--- src/rtl/wb_regfile.sv ---
// Writeback stage: picks the writeback value, commits it to an 8x16 register file,
// serves two bypassed read ports and counts retired register writes.
module wb_regfile #(
  parameter int unsigned DATA_W = 16,
  parameter int unsigned ADDR_W = 3,
  parameter int unsigned CNT_W  = 16
) (
  input  logic              clk_i,
  input  logic              rst_i,
  input  logic [DATA_W-1:0] wb_memData_i,
  input  logic [DATA_W-1:0] wb_aluResult_i,
  input  logic [ADDR_W-1:0] wb_reg3_i,
  input  logic              wb_resultOrMem_i,
  input  logic              wb_regWrite_i,
  input  logic [ADDR_W-1:0] id_raddr1_i,
  input  logic [ADDR_W-1:0] id_raddr2_i,
  output logic [DATA_W-1:0] id_rdata1_o,
  output logic [DATA_W-1:0] id_rdata2_o,
  output logic              fwd_wen_o,
  output logic [ADDR_W-1:0] fwd_waddr_o,
  output logic [DATA_W-1:0] fwd_wdata_o,
  output logic [CNT_W-1:0]  retired_cnt_o
);

  localparam int unsigned NUM_REGS = 2 ** ADDR_W;

  logic [DATA_W-1:0] regs [NUM_REGS];
  logic [DATA_W-1:0] wdata;
  logic [CNT_W-1:0]  retired_cnt;

  assign wdata = wb_resultOrMem_i ? wb_memData_i : wb_aluResult_i;

  // Storage and retired-write counter; every register including R0 is writable.
  always_ff @(posedge clk_i or negedge rst_i) begin
    if (!rst_i) begin
      for (int unsigned i = 0; i < NUM_REGS; i++) begin
        regs[i] <= '0;
      end
      retired_cnt <= '0;
    end else if (wb_regWrite_i) begin
      regs[wb_reg3_i] <= wdata;
      retired_cnt     <= retired_cnt + CNT_W'(1);
    end
  end

  assign retired_cnt_o = retired_cnt;

  // Read ports see the value being written this cycle; reset forces everything quiet.
  always_comb begin
    id_rdata1_o = '0;
    id_rdata2_o = '0;
    fwd_wen_o   = 1'b0;
    fwd_waddr_o = '0;
    fwd_wdata_o = '0;
    if (rst_i) begin
      id_rdata1_o = (wb_regWrite_i && (id_raddr1_i == wb_reg3_i)) ? wdata : regs[id_raddr1_i];
      id_rdata2_o = (wb_regWrite_i && (id_raddr2_i == wb_reg3_i)) ? wdata : regs[id_raddr2_i];
      fwd_wen_o   = wb_regWrite_i;
      fwd_waddr_o = wb_reg3_i;
      fwd_wdata_o = wdata;
    end
  end

endmodule

--- config.mk ---
export PLATFORM = ihp-sg13g2
export DESIGN_NAME = wb_regfile
export DESIGN_NICKNAME = d
export VERILOG_FILES = /design/src/rtl/wb_regfile.sv
export SDC_FILE = /design/constraint.sdc
export NUM_CORES = 1
export LEC_CHECK = 0
export ABC_AREA = 0
export BUFFER_PORTS_ARGS = -buffer_cell sg13g2_buf_2
export CAP_MARGIN = 5
export CELL_PAD_IN_SITES_DETAIL_PLACEMENT = 1
export CELL_PAD_IN_SITES_GLOBAL_PLACEMENT = 1
export CORE_ASPECT_RATIO = 1.2
export CORE_UTILIZATION = 52
export DETAILED_ROUTE_END_ITERATION = 7
export PLACE_DENSITY = 0.95
export SETUP_SLACK_MARGIN = 0.5
export SYNTH_ARGS = -nofsm -noshare
export SYNTH_HDL_FRONTEND = slang
export SYNTH_SLANG_ARGS = --single-unit
--- constraint.sdc ---
create_clock -name clk_i -period 1.9 [get_ports clk_i]
set_clock_uncertainty 0.05 [all_clocks]
set_input_delay 0.19 -clock clk_i [delete_from_list [all_inputs] [get_ports clk_i]]
set_output_delay 0.19 -clock clk_i [all_outputs]
set_load 0.01 [all_outputs]
Word level (Yosys, flattened, before mapping) --
Index checks and enable logic that the tools add are counted.
Cells by class: add/subtract/negate cells 1, $lt $le $gt $ge 4, equality and inequality tests 2, muxes and demuxes 17, bitwise logic cells 3, reductions and logical operators 3
Operators by type and width (number):
- 16-bit 2-to-1 mux | 11
- 128-bit bitwise mux | 1
- 16-bit binary-select mux with 3-bit select | 2
- 16-bit demux with 3-bit select | 1
- 16-bit by 1-bit adder with 16-bit output (second input constant) | 1
- 4-bit greater-or-equal comparator (second input constant) | 3
- 3-bit NOT with 4-bit output | 3
- 3-bit == test | 2
- 4-bit by 1-bit < comparator with 1-bit output (second input constant) | 1
- 1-bit logical AND | 3
- 3-bit 2-to-1 mux | 1
- 1-bit 2-to-1 mux | 1
Storage, ports and cells: bits in registers 144, output and inout port bits 68, logic and storage cells 39

Depth between registers and ports, before layout --
Gate-level depths: netlist of run 1.
depth after elaboration 6, gate-level depth with buffers 7

Least setup slack after synthesis of run 1 --
OpenSTA, ideal clock, no wires.
path kind input to output, start in id_raddr2_i[1], end out id_rdata2_o[12], arrival time 0.934 ns, data required time 1.660 ns, slack 0.726 ns, cell stages on the path 7, cell sequence buf_2 > xnor2_1 > and4_1 > buf_8 > buf_8 > a221oi_1 > a221oi_1
Between the ends: cells in the longest elaborated chain, start to end 6, elaborated cells between the ends (all ways) 8
Ends and longest elaborated chain:
- start, declared | RTL line 16 | input logic [ADDR_W-1:0] id_raddr2_i,
- 3-bit NOT with 4-bit output (not written as such) | RTL line 57 | id_rdata2_o = (wb_regWrite_i && (id_raddr2_i == wb_reg3_i)) ? wdata : regs[id_raddr2_i];
- 16-bit binary-select mux with 3-bit select | RTL line 57
- 16-bit 2-to-1 mux (not written as such) (2 in a row) | RTL line 57
- 16-bit 2-to-1 mux (*) | RTL line 57
- 16-bit 2-to-1 mux (*) | RTL line 55 | if (rst_i) begin
- end, declared | RTL line 18 | output logic [DATA_W-1:0] id_rdata2_o,
Mark *: on every way between the ends. The rest lies on a longest branch, timed or not. The select of a mux whose other input is x is not followed.

Worst setup path after layout of run 1 --
start reg regs[109] (netlist name), end out id_rdata2_o[13]
Between the ends: cells in the longest elaborated chain, start to end 5
Ends and longest elaborated chain:
- start, declared | RTL line 27 | logic [DATA_W-1:0] regs [NUM_REGS];
- start signal, assigned by index | RTL line 41 | regs[wb_reg3_i] <= wdata;
- 16-bit binary-select mux with 3-bit select | RTL line 57
- 16-bit 2-to-1 mux (not written as such) (2 in a row) | RTL line 57
- 16-bit 2-to-1 mux | RTL line 57
- 16-bit 2-to-1 mux | RTL line 55
No other way between the ends. The select of a mux whose other input is x is not followed.

==> results of run 1 <==
[cells in the mapped netlist (2+ instances only)]
library cell	count	area, µm²
nor2_1	100	725.8
dfrbpq_1	144	7054
mux2_1	62	1125
nand3_1	4	36.29
inv_1	3	16.33
buf_8	16	377.4
nor2_2	8	87.09
buf_4	7	101.6
mux4_1	34	1295
nor2b_1	21	190.5
xnor2_1	17	246.8
and2_1	5	45.36
buf_2	58	526.2
a221oi_1	60	870.9
nand2b_1	4	36.29
xor2_1	5	72.58
o21ai_1	48	435.5
nand2_1	85	616.9
nand4_1	4	43.55
and4_1	2	29.03
buf_1	9	65.32
a21oi_1	98	889.1
[logic make-up after synthesis]
kind of cell / Yosys count / share of synthesized area (%)
buf+inv: 94 / 7.547
simple gates: 238 / 12.53
xor+xnor: 22 / 2.129
mux: 96 / 16.13
flops: 144 / 47.02
compound gates: 206 / 14.63
[repair_timing]
action	CTS	global route
setup endpoints to repair	41	42
pin swaps	45	27
gates resized for setup	159	50
hold buffers	1	0
endpoints found under the hold margin	3	0
setup buffers	39	22
[worst max-delay path, cell delays in order, from the launching register on]
cell	delay, ns
dfrbpq_2	0.20
buf_2	0.10
mux2_1	0.15
a221oi_1	0.20
a221oi_1	0.13
buf_2	0.13
[state kept, by name, indices dropped and copies added (netlist names)]
signal,cells
retired_cnt_o,16
regs,128
[how the worst max path moves through the flow]
stage | startpoint | end | slack, ns | cells after the start
floorplan | id_raddr2_i[1] | id_rdata2_o[12] | 0.73 | 7
global placement | id_raddr2_i[2] | id_rdata2_o[5] | 0.29 | 7
detailed placement | id_raddr2_i[1] | id_rdata2_o[8] | 0.22 | 8
CTS | regs[95] | id_rdata1_o[15] | 0.41 | 4
global route | regs[45] | id_rdata2_o[13] | 0.31 | 5
finish | regs[109] | id_rdata2_o[13] | 0.36 | 5
[cell type report]
class	instances	share of cell area (%)
clock inverter	16	0.4585
sequential	144	37.96
inverter	3	0.09552
multi-input combinational	562	36.56
timing repair buffer	315	17.00
clock buffer	49	7.919
[per-layer routing]
layer | track usage (%) | vias to the layer above
Metal1 | - | 3597
Metal5 | 0.04174 | -
Metal2 | 45.32 | 4592
Metal4 | 5.477 | 49
Metal3 | 22.28 | 1172
[power by group through the flow]
| stage | Sequential (W) | Combinational [W] | Clock (W) |
|---|---|---|---|
| after floorplan | 0.00511 | 0.000972 | 0 |
| after global placement | 0.00521 | 0.00133 | 0 |
| after detailed placement | 0.00526 | 0.00145 | 0 |
| after CTS | 0.00532 | 0.00172 | 0.00369 |
| after global routing | 0.00545 | 0.00205 | 0.00397 |
| final | 0.00543 | 0.00197 | 0.00384 |
[stage by stage]
stage | setup WS (ns) | total power, W | hold WS, ns
after floorplan | 0.7259 | 0.006083 | 0.2218
after global placement | 0.2913 | 0.006538 | 0.2276
after detailed placement | 0.2190 | 0.006709 | 0.2341
after CTS | 0.4143 | 0.01073 | 0.09977
after global routing | 0.3128 | 0.01147 | 0.09363
final | 0.3645 | 0.01124 | 0.1158
[placed cells by master, fill, tap and decap left out, types with 10 or more instances in the layout]
| master | synthesis | final |
|---|---|---|
| nand2_2 | 0 | 15 |
| buf_16 | 1 | 22 |
| dfrbpq_1 | 144 | 58 |
| a21oi_2 | 0 | 10 |
| inv_1 | 3 | 18 |
| mux2_1 | 62 | 60 |
| o21ai_1 | 48 | 48 |
| a21oi_1 | 98 | 88 |
| buf_8 | 16 | 55 |
| buf_1 | 9 | 140 |
| nor2b_1 | 21 | 19 |
| nand2_1 | 85 | 70 |
| dfrbpq_2 | 0 | 86 |
| mux4_1 | 34 | 34 |
| buf_2 | 58 | 131 |
| nor2_2 | 8 | 10 |
| buf_4 | 7 | 15 |
| xnor2_1 | 17 | 17 |
| nor2_1 | 100 | 98 |
| a221oi_1 | 60 | 60 |
==> flow_summary.toml, run 1 <==
[status]
violations = "fanout limit"
status = "complete, but fails checks"

[floorplan]
dieArea_um2 = 42010
ios = 113
die_w_um = 190.1
die_h_um = 221.1
core_area_um2 = 28040
start_util_pct = 53.49
std_cell_rows = 48
tap_cells = 0

[routing]
wl_per_cell_um = 55.53
wl_metal3_um = 22410
route.metal4.wl_um = 11610
drt-total-wl_um = 60470
top_layer = "Metal5"
first_iter_violations = 1280
first_pass_iters = 7
drc_errors = 0
antenna_left = 0
dr_total_vias = 9410
vias_per_cell = 8.641
wl_metal2_um = 26130

[critical_path]
cp-end-kind = "primary output"
reg2reg_to = "retired_cnt_o[15]"
crit_arrival_ns = 1.30
rr_startpoint = "retired_cnt_o[1]"
critPathRequiredTime_ns = 1.66
cp-start-kind = "flip-flop"
critical_path.max_fanout = 2
worstSetupPathType = "reg -> out"
r2r_slack_ns = 0.62
reg2reg_depth = 4

[power_and_ir_drop]
p_comb_share_pct = 17.5
p_per_area_nw_per_um2 = 591.9
ir_drop_v = 0.006724
p_int_w = 0.008328
clock_power_share_pct = 34.2
p_sw_w = 0.002915
power.leakage_nw = 608.8
switching_share_pct = 25.93
p_seq_share_pct = 48.3

[clocking]
cts_sinks = 144
cts_tree = "done"
htreeDepth = 5
numCtsBuffers = 49
clk_latency_ns = 0.37
path_clk_slew_ns = 0.03
ctsLongestPathBuffers = 3
clock-root-buffer = "buf_8"

[sta]
max-slew-margin-rel_pct = 84.69
drv_fanout = 1
max_slew.worst_pin.slew_ns = 0.3840
setup_viol = 0
fin_crit_sh_pct = 80.82
slew_violations = 0
rsz0062_at_grt = "true"
hold_viol_final = 0
fin_setup_tns_ns = 0
timing.final.crit_period_ns = 1.536
max_freq_mhz = 651.2

[hold_path]
hold_class = "in -> reg"
hold_path_depth = 3
min_to = "retired_cnt_o[0]"
hold_start = "wb_regWrite_i"

[placed_design]
portBuffers = 112
place.gp.congestion = 0.4899
dp_hpwl_um = 31250
placed_cell_area_um2 = 15990
post-place-cells = 962

[layout]
diodes = 0
register_area_um2 = 7210
fin_util_pct = 67.73
finalNetCount = 1120
nFillCells = 1628
final_cell_area_um2 = 19000
multi_input_area_um2 = 6946
drive_above_1_share_pct = 32.42
final_cell_count_no_fill = 1089
syn_to_final_growth_pct = 26.62

[logic_synthesis]
syn_area_per_cell_um2 = 18.75
synthCells = 800
synth_area_um2 = 15000
ys_types = 28
ys_warn_count = 1
synthFlopType = "dfrbpq_1"
yosysSeqAreaShare_pct = 47.02
syn_nets = 845
ys_seq_elements = 144

[grt]
grt_max_degree = 17
grt_pass1_wl_um = 79100
track_usage_pct = 17.43
grt_pass1_vias = 8860
grt_overflow = 0
antenna_found_initial = 0

[flow_run]
max_cap_violations = 0
No activity file was read; power rests on OpenSTA's default activity.
==> run 2, diff against run 1 <==
Settings changed: ABC_AREA 0 to 1, CORE_UTILIZATION 52 to 41, PLACE_DENSITY 0.95 to 0.85.
Clock period 1.9 ns to 1.35 ns, I/O delays scaled along.
==> flow_summary.toml, run 2 <==
[status]
status = "complete, but fails checks"
violations = "fanout limit, setup timing"

[logic_synthesis]
synthCells = 1101
synthFlopType = "dfrbpq_1"
synth_comb_area_leader = "compound AO/OA/AOI/OAI gates"
synth_top_cell_by_area = "dfrbpq_1"
ys_types = 25
ys_seq_elements = 144
synth_commonest_cells = "280 x a21oi_1, 183 x o21ai_1, 146 x nor2_1, 144 x dfrbpq_1, 104 x inv_1"
yosysSeqAreaShare_pct = 46.69
synth_xor_area_share_pct = 1.441
syn_area_per_cell_um2 = 13.72
synth.area.mux_share_pct = 0
synth_area_um2 = 15110
yosysMostFrequentCell = "a21oi_1"
syn_nets = 1146
synth_top_area_share_pct = 46.69
synthTopCellsByArea = "dfrbpq_1 47%, a21oi_1 17%, o21ai_1 11%"
ys_warn_count = 1
synth_compound_area_share_pct = 28.69
synthSimpleGateAreaFrac_pct = 14.17

[routing]
vias_per_cell = 7.142
drt-total-wl_um = 57260
first_iter_violations = 1161
wl_per_cell_um = 38.59
first_pass_iters = 5
antenna_left = 0
dr_total_vias = 10600
drc_errors = 0

[sta]
hold_viol_final = 0
rsz0062_at_grt = "true"
max_freq_mhz = 701.9
fin_crit_sh_pct = 105.5
setup_viol = 9
max-slew-margin-rel_pct = 85.33
setup_slack_ns = -0.07464
slew_violations = 0
max_slew.worst_pin.slew_ns = 0.3679
drv_fanout = 1
fin_setup_tns_ns = -0.3970
timing.final.crit_period_ns = 1.425

[layout]
final_cell_mix = "184 x a21oi_1, 184 x buf_1, 183 x o21ai_1"
nFillCells = 2433
syn_to_final_growth_pct = 43.05
drive_above_1_share_pct = 39.76
finalNetCount = 1515
largest_reg_flops = 128
regMostFlops = "regs"
diodes = 0

[power_and_ir_drop]
clock_power_share_pct = 33.6
p_seq_share_pct = 46.8
power.leakage_nw = 939.0
ir_drop_v = 0.009942
p_int_w = 0.01186
p_comb_share_pct = 19.6
p_per_area_nw_per_um2 = 743.9
p_sw_w = 0.004216
switching_share_pct = 26.22

[critical_path]
cp_slowest_cell = "dfrbpq_1"
path_cells = "inv_2 > a21oi_2 > o21ai_1 > nand2_1 > a22oi_1 > a22oi_1 > buf_2"
cp-end-kind = "primary output"
critical_path.max_fanout = 2
cp_common_cell = "a22oi_1"
crit_arrival_ns = 1.24
worstSetupPathType = "reg -> out"
cp-start-kind = "flip-flop"
critPathRequiredTime_ns = 1.16
critical_path.max_stage_delay_ns = 0.19

[grt]
antenna_found_initial = 0
grt_overflow = 0
grt_pass1_vias = 10170
grt_max_degree = 17
track_usage_pct = 13.69
grt_pass1_wl_um = 79840

[floorplan]
die_h_um = 245.3
die_w_um = 210.2
std_cell_rows = 55
dieArea_um2 = 51570
tap_cells = 0
core_area_um2 = 36320
start_util_pct = 41.59
ios = 113

[clocking]
ctsLongestPathBuffers = 3
path_clk_slew_ns = 0.03
clock-root-buffer = "buf_8"
htreeDepth = 5
clk_latency_ns = 0.38
cts_sinks = 144
numCtsBuffers = 49
cts_tree = "done"

[placed_design]
dp_hpwl_um = 33460
portBuffers = 112
place.gp.congestion = 0.5297
preCtsSetupSlack_ns = -0.09461

[flow_run]
max_cap_violations = 0

[hold_path]
hold_class = "in -> async"
## run 2: cell count changes after synthesis, sizes merged, moves of 15 or more
cell	before	now
a21oi	98	281
o21ai	48	183
inv	3	104
nand2	85	18
mux2	62	0
a221oi	60	0
nand3	4	51
nor2	108	147
mux4	34	0
nor2b	21	6
## run 2: critical path, delay by kind of cell (launching register included)
family | cells | cell delay [ns]
buffers and inverters | 2 | 0.19
AND/OR/NAND/NOR | 1 | 0.06
flip-flops | 1 | 0.19
AO/OA/AOI/OAI | 4 | 0.43
## run 2: final timing paths
check | start | slack [ns] | cells after the start | to
max reg2reg | retired_cnt_o[2] | 0.09 | 8 | retired_cnt_o[12]
max in group asynchronous | rst_i | 0.51 | 4 | regs[79]
max | regs[79] | -0.07 | 7 | id_rdata2_o[15]
min in group clk_i | wb_regWrite_i | 0.07 | 4 | retired_cnt_o[1]
min reg2reg | regs[57] | 0.27 | 2 | regs[57]
min | rst_i | 0.04 | 2 | retired_cnt_o[13]
## run 2: power groups by stage
stage          Clock [W]  Sequential (W)  Combinational, W
2_1_floorplan          0         0.00715           0.00134
3_3_place_gp           0         0.00726           0.00196
3_5_place_dp           0         0.00729           0.00208
4_1_cts          0.00522         0.00742           0.00265
5_1_grt          0.00558         0.00759           0.00337
6_report         0.00540         0.00753           0.00315
## run 2: repair_timing
item	4_1_cts	5_1_grt
setup endpoints to repair	92	103
endpoints found under the hold margin	2	0
resized for setup	308	108
pin swaps	131	85
setup buffers	74	35
hold buffers	1	0
## run 2: final cells by class
class                           instances  area, µm²  area share [%]
Multi-Input combinational cell        754       7381           34.15
Sequential cell                       144       7223           33.42
Timing Repair Buffer                  417       4534           20.98
Clock buffer                           49       1504           6.959
Inverter                              104      883.6           4.088
Clock inverter                         16      87.09          0.4030
## run 2: layer usage
metal / vias to the layer above / track usage, % / wire length [µm]
Metal5: - / 0 / 114
Metal4: 19 / 2.592 / 7376
Metal3: 781 / 17.46 / 20730
Metal2: 5208 / 37.26 / 29040
Metal1: 4590 / - / -
## run 2: cell families (layout without fill, tap and decap cells)
group	count (synthesis)	count (layout)
AO/OA/AOI/OAI	475	475
XOR/XNOR	15	15
buffers and inverters	203	586
flip-flops	144	144
AND/OR/NAND/NOR	264	264
## run 2: through the flow
stage               hold WS [ns]  total power [W]  instances  utilization, %  instance area [µm²]
finish                   0.03712          0.01608       1484           59.50                21610
global route             0.01012          0.01655       1484           59.50                21610
CTS                      0.02214          0.01529       1449           57.52                20890
detailed placement        0.2364         0.009363       1309           47.59                17290
global placement          0.2309         0.009219       1306           47.53                17270
floorplan                 0.1820         0.008486       1101               -                16020
==> run 3, diff against run 2 <==
Settings changed: CORE_MARGIN set to 25, CORE_UTILIZATION 41 to 30, PLACE_DENSITY 0.85 to 0.67.
==> flow_summary.toml, run 3 (synthesis results as in run 2) <==
[clocking]
numCtsBuffers = 49
htreeDepth = 5
path_clk_slew_ns = 0.03
clock-root-buffer = "buf_8"
clk_latency_ns = 0.37
cts_sinks = 144
cts_tree = "done"
ctsLongestPathBuffers = 3

[grt]
grt_overflow = 0
grt_pass1_vias = 9592
antenna_found_initial = 0
grt_pass1_wl_um = 71650
grt_max_degree = 17
track_usage_pct = 8.300

[critical_path]
worstSetupStartpoint = "regs[31]"
rr_startpoint = "retired_cnt_o[0]"
worstSetupPathType = "reg -> out"
cp-end-kind = "primary output"
reg2reg_to = "retired_cnt_o[9]"
cp-start-kind = "flip-flop"
critPathRequiredTime_ns = 1.16
cp-endpoint = "id_rdata2_o[15]"
reg2reg_depth = 10
r2r_slack_ns = 0.10
critical_path.max_fanout = 2
crit_arrival_ns = 1.20

[floorplan]
std_cell_rows = 64
tap_cells = 0
core_area_um2 = 49350
ios = 113
dieArea_um2 = 75400
die_h_um = 295.8
die_w_um = 254.9
start_util_pct = 30.61

[sta]
max_freq_mhz = 721.1
max-slew-margin-rel_pct = 89.70
max_slew.worst_pin.slew_ns = 0.2583
holdWs_ns = 0.09165
fin_setup_tns_ns = -0.06199
slew_violations = 0
hold_viol_final = 0
rsz0062_at_grt = "true"
setup_slack_ns = -0.03675
fin_crit_sh_pct = 102.7
drv_fanout = 1
setup_viol = 3
timing.final.crit_period_ns = 1.387

[routing]
dr_total_vias = 9497
drt-total-wl_um = 49420
first_pass_iters = 5
drc_errors = 0
vias_per_cell = 6.306
wl_per_cell_um = 32.82
first_iter_violations = 570
antenna_left = 0

[layout]
syn_to_final_growth_pct = 44.78
regMostFlops = "regs"
drive_above_1_share_pct = 39.18
final_cell_mix = "196 x a21oi_1, 192 x buf_1, 183 x o21ai_1"
diodes = 0
finalNetCount = 1537
largest_reg_flops = 128
final_common_cell = "a21oi_1"

[power_and_ir_drop]
power.leakage_nw = 1745
ir_drop_v = 0.009990
p_per_area_nw_per_um2 = 728.0
total_power_w = 0.01592

[hold_path]
hold_class = "in -> reg"

[status]
violations = "fanout limit, setup timing"
status = "complete, but fails checks"

[flow_run]
max_cap_violations = 0

[placed_design]
portBuffers = 112
dp_hpwl_um = 35420
place.gp.congestion = 0.5161
-- run 3: cell count changes in the layout (fill, tap and decap cells not counted), moves of 5 or more --
cell / delta
dfrbpq_2: -5
buf_1: +8
inv_4: -12
buf_2: +22
a21oi_2: -12
inv_2: +14
dfrbpq_1: +5
a21oi_1: +12
buf_4: -20
buf_8: +6
buf_16: +6
-- run 3: layout make-up --
type / instances / area [µm²]
Fill cell: 3526 / 27480
Sequential cell: 144 / 7214
Multi-Input combinational cell: 754 / 7323
Timing Repair Buffer: 439 / 4915
Inverter: 104 / 831.0
Clock inverter: 16 / 87.09
Clock buffer: 49 / 1504
-- run 3: metrics by stage --
step,std cells,instance area (µm²),util (%),setup slack [ns]
after floorplan,1101,16020,-,0.2196
after global placement,1312,17450,35.37,0.05341
after detailed placement,1312,17450,35.37,0.03608
after CTS,1473,20980,42.51,-0.03116
after global routing,1506,21870,44.32,-0.1158
final,1506,21870,44.32,-0.03675
-- run 3: what timing repair did --
action / 4_1_cts / 5_1_grt
setup endpoints to repair: 99 / 112
hold buffers: 1 / 0
endpoints found under the hold margin: 2 / 0
gates cloned: 0 / 0
setup buffers: 95 / 33
pin swaps: 120 / 87
gates resized for setup: 255 / 123
-- run 3: metal layers --
metal	vias up	wire, µm	GRT usage, %
Metal1	4632	-	-
Metal2	4604	28460	22.38
Metal3	259	19140	11.87
Metal4	2	1788	0.02839
Metal5	-	36	0
-- run 3: report_power, final --
group          internal, W  switching [W]
Combinational      0.00163        0.00168
Clock              0.00355        0.00165
Sequential         0.00692       0.000503
-- run 3: worst min-delay path by stage --
| stage | cells after the start | startpoint | slack, ns | endpoint |
|---|---|---|---|---|
| floorplan | 0 | rst_i | 0.18 | regs[0] |
| global placement | 1 | retired_cnt_o[11] | 0.23 | retired_cnt_o[11] |
| detailed placement | 1 | retired_cnt_o[11] | 0.24 | retired_cnt_o[11] |
| CTS | 4 | wb_regWrite_i | 0.04 | retired_cnt_o[1] |
| global route | 4 | wb_regWrite_i | 0.06 | retired_cnt_o[1] |
| finish | 4 | wb_regWrite_i | 0.09 | retired_cnt_o[1] |
-- run 3: worst max-delay path: stages, from the launching register on --
cell and delay (ns):
dfrbpq_2 0.21, inv_4 0.04, a21oi_2 0.06, o21ai_1 0.05, nand2_1 0.04, a22oi_1 0.07, a22oi_1 0.21, buf_2 0.15
